<file path="src/rtl/instr_fetch.sv">
// Instruction fetch sequencer: holds the PC, issues one read per request to a
// synchronous instruction RAM and hands the returned word to the IR.
module instr_fetch #(
    parameter int ADDR_W  = 12,
    parameter int WORD_W  = 17,
    parameter int MEM_LAT = 1
) (
    input  logic              clk,
    input  logic              rst,
    input  logic              fetch_req,
    input  logic              jump_en,
    input  logic [ADDR_W-1:0] jump_addr,
    output logic [ADDR_W-1:0] mem_addr,
    output logic              mem_rd,
    input  logic [WORD_W-1:0] mem_rdata,
    output logic [WORD_W-1:0] ir_datain,
    output logic              ir_write_en,
    output logic [ADDR_W-1:0] pc,
    output logic              busy,
    output logic              fetch_done
);

    // Handshake: fetch_req is accepted only in IDLE (level or pulse, never
    // queued); jump_en is taken on any cycle, applied at once in IDLE and
    // deferred to the end of LOAD while a fetch is in flight.
    typedef enum logic [1:0] {
        S_IDLE = 2'd0,
        S_ADDR = 2'd1,
        S_WAIT = 2'd2,
        S_LOAD = 2'd3
    } state_t;

    state_t            state, state_nxt;
    logic [2:0]        lat_cnt;
    logic              pend_valid;
    logic [ADDR_W-1:0] pend_addr;
    logic              last_wait;

    assign last_wait = (state == S_WAIT) && (lat_cnt == 3'd1);

    always_comb begin
        state_nxt = state;
        case (state)
            S_IDLE: if (fetch_req) state_nxt = S_ADDR;
            S_ADDR: state_nxt = S_WAIT;
            S_WAIT: if (last_wait) state_nxt = S_LOAD;
            S_LOAD: state_nxt = S_IDLE;
            default: state_nxt = S_IDLE;
        endcase
    end

    // Strobes decode straight from the state register, so they are 0 in reset.
    assign mem_rd      = (state == S_ADDR);
    assign ir_write_en = (state == S_LOAD);
    assign fetch_done  = (state == S_LOAD);
    assign busy        = (state != S_IDLE);

    always_ff @(posedge clk or posedge rst) begin
        if (rst) begin
            state      <= S_IDLE;
            pc         <= '0;
            mem_addr   <= '0;
            ir_datain  <= '0;
            lat_cnt    <= '0;
            pend_valid <= 1'b0;
            pend_addr  <= '0;
        end else begin
            state <= state_nxt;
            case (state)
                S_IDLE: begin
                    if (jump_en) pc <= jump_addr;
                    if (fetch_req) mem_addr <= jump_en ? jump_addr : pc;
                end
                S_ADDR, S_WAIT: begin
                    if (state == S_ADDR) lat_cnt <= 3'(MEM_LAT);
                    else                 lat_cnt <= lat_cnt - 3'd1;
                    if (jump_en) begin
                        pend_valid <= 1'b1;
                        pend_addr  <= jump_addr;
                    end
                end
                S_LOAD: begin
                    // A jump seen in LOAD itself is the most recent and wins.
                    if (jump_en)         pc <= jump_addr;
                    else if (pend_valid) pc <= pend_addr;
                    else                 pc <= pc + ADDR_W'(1);
                    pend_valid <= 1'b0;
                end
                default: ;
            endcase
            if (last_wait) ir_datain <= mem_rdata;
        end
    end

endmodule

</file>
<file path="config.mk">
export PLATFORM = ihp-sg13g2
export DESIGN_NAME = instr_fetch
export DESIGN_NICKNAME = d
export VERILOG_FILES = /design/src/rtl/instr_fetch.sv
export SDC_FILE = /design/constraint.sdc
export NUM_CORES = 1
export LEC_CHECK = 0
export BUFFER_PORTS_ARGS = -buffer_cell sg13g2_buf_4
export CORE_MARGIN = 24
export CORE_UTILIZATION = 54
export DETAILED_ROUTE_END_ITERATION = 8
export PLACE_DENSITY = 0.88
export RECOVER_POWER = 50
export SLEW_MARGIN = 10
export SYNTH_ARGS = -nofsm -noshare
export SYNTH_HDL_FRONTEND = slang
export SYNTH_SLANG_ARGS = --single-unit
</file>
<file path="constraint.sdc">
create_clock -name clk -period 1.9 [get_ports clk]
set_clock_uncertainty 0.1 [all_clocks]
set_input_delay 0.285 -clock clk [delete_from_list [all_inputs] [get_ports clk]]
set_output_delay 0.285 -clock clk [all_outputs]
set_load 0.05 [all_outputs]
</file>
==> results of run 1 <==
[power by group]
part	internal [W]	switching [W]	total, W
Clock	0.000640	0.000356	0.000997
Combinational	0.000965	0.00154	0.00250
Sequential	0.00254	0.000313	0.00285
Total	0.00414	0.00221	0.00635
[cells by family (layout without fill, tap and decap cells)]
family | Yosys count | count (layout)
DFF | 59 | 59
xor gates and xnor gates | 7 | 7
buffers and inverters | 27 | 141
muxes | 33 | 33
and+or+nand+nor | 98 | 98
AOI/OAI and AO/OA | 67 | 67
[worst max-delay path by stage]
stage	cells after the start	to	slack (ns)	startpoint
detailed placement	4	ir_datain[12]$_DFFE_PP0P_	0.50	lat_cnt[0]$_DFFE_PP0P_
finish	5	fetch_done	0.30	state[1]$_DFFE_PP0P_
CTS	5	ir_write_en	0.30	state[1]$_DFFE_PP0P_
global placement	4	ir_datain[5]$_DFFE_PP0P_	0.53	lat_cnt[0]$_DFFE_PP0P_
global route	5	fetch_done	0.19	state[1]$_DFFE_PP0P_
floorplan	1	ir_datain[0]$_DFFE_PP0P_	0.27	rst
[sequential cells by signal, summed over array words and instances, names as in the netlist]
register and cells:
ir_datain 17, pc 12, mem_addr 12, state 2, pend_valid 1, lat_cnt 3
pend_addr 12
[layout make-up]
type,instances,area [um^2],share of cell area
clock buffers,17,392,0.0576
clock inverters,5,27.2,0.00400
inverters,12,65.3,0.00961
multi-input cells,205,2220,0.327
flip-flops and latches,59,2890,0.425
repair buffers,107,1200,0.176
[synthesized netlist by cell type (4+ instances only)]
library cell,number,area share
dfrbpq_1,59,0.54
mux2_1,33,0.11
o21ai_1,27,0.046
a21oi_1,25,0.042
nand2_1,21,0.029
nor2_1,18,0.024
and2_1,14,0.024
inv_1,11,0.011
nor3_1,11,0.019
buf_1,8,0.011
a22oi_1,7,0.014
nand2b_1,6,0.010
nor2b_1,6,0.010
a221oi_1,5,0.014
nand3_1,4,0.0068
xnor2_1,4,0.011
[layer usage]
metal   part of all wire  vias up
Metal1                 -     1296
Metal2              0.50     1177
Metal3              0.46       85
Metal4             0.041        0
Metal5                 0        -
[metrics by stage]
step / utilization / worst slack (ns) / total power [W] / std cells / hold slack, ns
finish: 0.724 / 0.299 / 0.00635 / 405 / 0.0481
global route: 0.724 / 0.190 / 0.00666 / 405 / 0.0224
CTS: 0.739 / 0.299 / 0.00652 / 405 / 0.0332
detailed placement: 0.694 / 0.499 / 0.00550 / 383 / 0.180
global placement: 0.694 / 0.530 / 0.00545 / 383 / 0.172
floorplan: - / 0.272 / 0.00461 / 291 / 0.160
[worst max-delay path: stages, from the launching register on]
cell and delay, ns:
dfrbpq_1 0.21, buf_1 0.15, buf_1 0.18, nand2_2 0.09, inv_1 0.10, buf_4 0.16
==> results.tsv, run 1 <==
metric	value	unit
worst slew pin tran	0.509	ns
number of clock sinks	59	
syn nets	324	
Hold Crit Depth	2	
Global Route Usage Sum	0.0744	
largest family of logic cells by synthesized area	simple AND/OR/NAND/NOR gates	
Slew headroom	0.797	
Rows	25	
multiplexer share of the synthesized area	0.112	
most common cell after layout, fill and taps aside	dfrbpq_1	
R2R setup slack	0.48	ns
Post-DP HPWL	9270	um
initial drt markers	129	
# setup viols final	0	
CTS clk-pin slew, worst paths	0.03	ns
Yosys cell types	32	
antenna violations before repair	0	
antenna viol nets, final	0	
Worst Reg-to-Reg Cells	8	
Metal3 WL post-DR	5310	um
Ys Warns	1	
global placement routability congestion	0.575	
Final Hold Viols	0	
fmax	624	MHz
Die Wd	147	um
TritonCTS Buffers	17	
TAP cells	0	
Area Overhead vs Synth	27.2	%
DR WL/cell	28.5	um
drt total wl	11600	um
grt ovf	0	
hold_buf cts	0	
Core ar.	9390	um^2
hold path start	fetch_req	
Crit Path Max Fanout	7	
WL Metal4	470	um
R2R Path Start	state[1]$_DFFE_PP0P_	
critical path type	flip-flop to output port	
die area	21700	um^2
Hold Crit Class	input port to flip-flop	
Worst Setup End Kind	output port	
pins over their fanout limit	1	
XOR/XNOR share of the synthesized area	0.0190	
Compound-Gate Fraction of Synth Area	0.123	
top_reg_cell synth	dfrbpq_1	
Area after DPL	6520	um^2
Setup Buffers After CTS	0	
Metal2 WL	5780	um
Yosys reg bits	59	
Netlist Area Pre-Place	5340	um^2
Metal3 usage	0.120	
Max clock buf depth	2	
post-CTS sizing	0	
Initial Util	0.569	
ratio of cells with drive above 1 in the final layout	0.195	
Syn Inst Count	291	
Req. time, crit path	1.51	ns
Metal2 global-route usage	0.183	
failing checks	max-fanout violations	
most frequent cells in the layout	dfrbpq_1, buf_4, buf_1	
Final #Nets	435	
status	finished with violations	
RSZ-0062 raised after global routing	no	
crit path launch type	flip-flop	
via/cell ratio	6.32	
Metal4 Use GR	0.00148	
TritonRoute pass-1 iters	4	
Inserted Diodes	0	
largest net degree at the start of global routing	17	
CP arrival	1.22	ns
DRC violations left	0	
leak pwr	218	nW
vias in the first global route	2584	
CTS tree	done	
max-slew violations	0	
H-Tree Depth	4	
hold path endpoint	state[0]$_DFFE_PP0P_	
r2r endpoint	pc[11]$_DFFE_PP0P_	
first-pass GRT wire length	17800	um
Top Ports	78	
Filler Cells Inserted	405	
worst vdd ir	0.00734	V
design area	6800	um^2
max capacitance violation total	0	
vias	2558	
root buf cell	buf_4	
Fin Setup TNS	0	ns
GR peak layer	Metal2	
sequential area share after synthesis	0.541	
Final min period	1.60	ns
number of I/O port buffers	77	
Simple-Gate Fraction of Synth Area	0.162	
Final Cycle Share	0.843	
Die Ht	147	um
Mapped Avg Cell Area	18.4	um^2
P per Cell Area	933	nW/um^2
worst skew pair latency	0.33	ns
Power figures use the tool's default switching activity.
==> run 2: changes to the inputs <==
--- a/config.mk
+++ b/config.mk
@@ -7,9 +7,9 @@
 export LEC_CHECK = 0
 export BUFFER_PORTS_ARGS = -buffer_cell sg13g2_buf_4
 export CORE_MARGIN = 24
-export CORE_UTILIZATION = 54
+export CORE_UTILIZATION = 49
 export DETAILED_ROUTE_END_ITERATION = 8
-export PLACE_DENSITY = 0.88
+export PLACE_DENSITY = 0.84
 export RECOVER_POWER = 50
 export SLEW_MARGIN = 10
 export SYNTH_ARGS = -nofsm -noshare
==> constraint.sdc (replaced) <==
create_clock -name clk -period 1.3 [get_ports clk]
set_clock_uncertainty 0.1 [all_clocks]
set_input_delay 0.195 -clock clk [delete_from_list [all_inputs] [get_ports clk]]
set_output_delay 0.195 -clock clk [all_outputs]
set_load 0.05 [all_outputs]
==> results.tsv, run 2 (synthesized netlist as in run 1, its figures left out) <==
metric	value	unit
Global Route Usage Sum	0.0786	
largest net degree at the start of global routing	17	
r2r endpoint	pend_addr[4]$_DFFE_PP0P_	
max capacitance violation total	0	
TritonRoute pass-1 iters	4	
worst vdd ir	0.0206	V
root buf cell	buf_4	
Area Overhead vs Synth	41.7	%
worst skew pair latency	0.33	ns
vias in the first global route	2828	
Initial Util	0.522	
number of clock sinks	59	
H-Tree Depth	4	
Final #Nets	482	
R2R setup slack	0.07	ns
TAP cells	0	
crit path launch type	flip-flop	
Core ar.	10200	um^2
fmax	804	MHz
Hold Crit Class	input port to flip-flop	
hold path endpoint	mem_addr[7]$_DFFE_PP0P_	
Die Ht	152	um
CP arrival	0.95	ns
max-slew violations	0	
Final min period	1.24	ns
Hold Crit Depth	4	
TritonCTS Buffers	17	
# setup viols final	0	
DR WL/cell	28.9	um
Post-DP HPWL	9780	um
Top Ports	78	
number of I/O port buffers	77	
die area	23200	um^2
R2R Path Start	state[0]$_DFFE_PP0P_	
ratio of cells with drive above 1 in the final layout	0.212	
Final Hold Viols	0	
leak pwr	240	nW
via/cell ratio	6.18	
critical path type	flip-flop to output port	
CTS tree	done	
antenna viol nets, final	0	
P per Cell Area	1280	nW/um^2
grt ovf	0	
pins over their fanout limit	1	
Final Power	0.00970	W
Die Wd	152	um
Biggest register	ir_datain	
Fin Setup TNS	0	ns
post-route worst setup slack	0.0570	ns
dpl ws	0.0883	ns
CTS clk-pin slew, worst paths	0.03	ns
antenna violations before repair	0	
CP Cell Sequence	buf_8 > nand2_2 > inv_2 > buf_8 > buf_8	
max reg flops	17	
Crit Path Max Fanout	7	
Max clock buf depth	2	
worst slew pin tran	0.236	ns
DRC violations left	0	
status	finished with violations	
Slew headroom	0.906	
slowest cell on the critical path	dfrbpq_2	
Worst Reg-to-Reg Cells	5	
Rows	26	
hold path start	jump_en	
Worst Setup End Kind	output port	
Final Cycle Share	0.956	
Metal3 WL post-DR	5780	um
WL Metal4	707	um
initial drt markers	188	
Critical Path Most Common Cell	buf_8	
Req. time, crit path	1.00	ns
global placement routability congestion	0.564	
first-pass GRT wire length	20400	um
Metal2 WL	6570	um
most frequent cells in the layout	buf_4, dfrbpq_1, buf_1	
crit-path max cell delay	0.22	ns
failing checks	max-fanout violations	
vias	2795	
drt total wl	13100	um
Inserted Diodes	0	
run 2: repair_timing:
action | 4_1_cts | 5_1_grt
setup endpoints to repair | 3 | 4
setup buffers | 0 | 4
pin swaps | 0 | 1
gates resized for setup | 12 | 5
gates cloned | 0 | 0
endpoints found under the hold margin | 38 | 0
hold buffers | 30 | 0
run 2: stage by stage:
stage / std cells / util / cell area, um^2 / hold slack [ns]
after CTS: 448 / 0.748 / 7660 / 0.0135
after floorplan: 291 / - / 5350 / 0.160
final: 452 / 0.739 / 7570 / 0.0893
after global placement: 396 / 0.652 / 6680 / 0.174
after global routing: 452 / 0.739 / 7570 / 0.0731
after detailed placement: 396 / 0.652 / 6680 / 0.178
run 2: layout make-up:
type | count | area, um^2
clock buffers | 17 | 392
clock inverters | 5 | 27.2
fillers | 422 | 2670
inverters | 12 | 70.8
multi-input cells | 205 | 2230
flip-flops and latches | 59 | 2890
repair buffers | 154 | 1960
run 2: layer usage:
| metal | up-vias | global-route usage | share of wire |
|---|---|---|---|
| Metal1 | 1395 | - | - |
| Metal2 | 1279 | 0.199 | 0.50 |
| Metal5 | - | 0 | 0.00099 |
| Metal4 | 3 | 0.00308 | 0.054 |
| Metal3 | 118 | 0.121 | 0.44 |
run 2: where the power goes:
| group | total (W) | internal (W) | switching [W] |
|---|---|---|---|
| registers | 0.00410 | 0.00371 | 0.000393 |
| clock network | 0.00146 | 0.000937 | 0.000523 |
| logic | 0.00413 | 0.00170 | 0.00243 |
run 2: worst max-delay path by stage:
stage	depth (start not counted)	from	slack, ns	to
finish	5	state[0]$_DFFE_PP0P_	0.06	ir_write_en
global route	5	state[0]$_DFFE_PP0P_	-0.008	ir_write_en
CTS	4	state[0]$_DFFE_PP0P_	0.001	mem_rd
detailed placement	6	state[1]$_DFFE_PP0P_	0.09	pc[4]$_DFFE_PP0P_
global placement	7	jump_en	0.11	pc[11]$_DFFE_PP0P_
floorplan	5	pc[0]$_DFFE_PP0P_	0.006	pc[11]$_DFFE_PP0P_
run 2: critical path, delay by kind of cell (launching register included):
family | cells | cell delay [ns]
buf+inv | 4 | 0.31
flops | 1 | 0.22
simple gates | 1 | 0.08
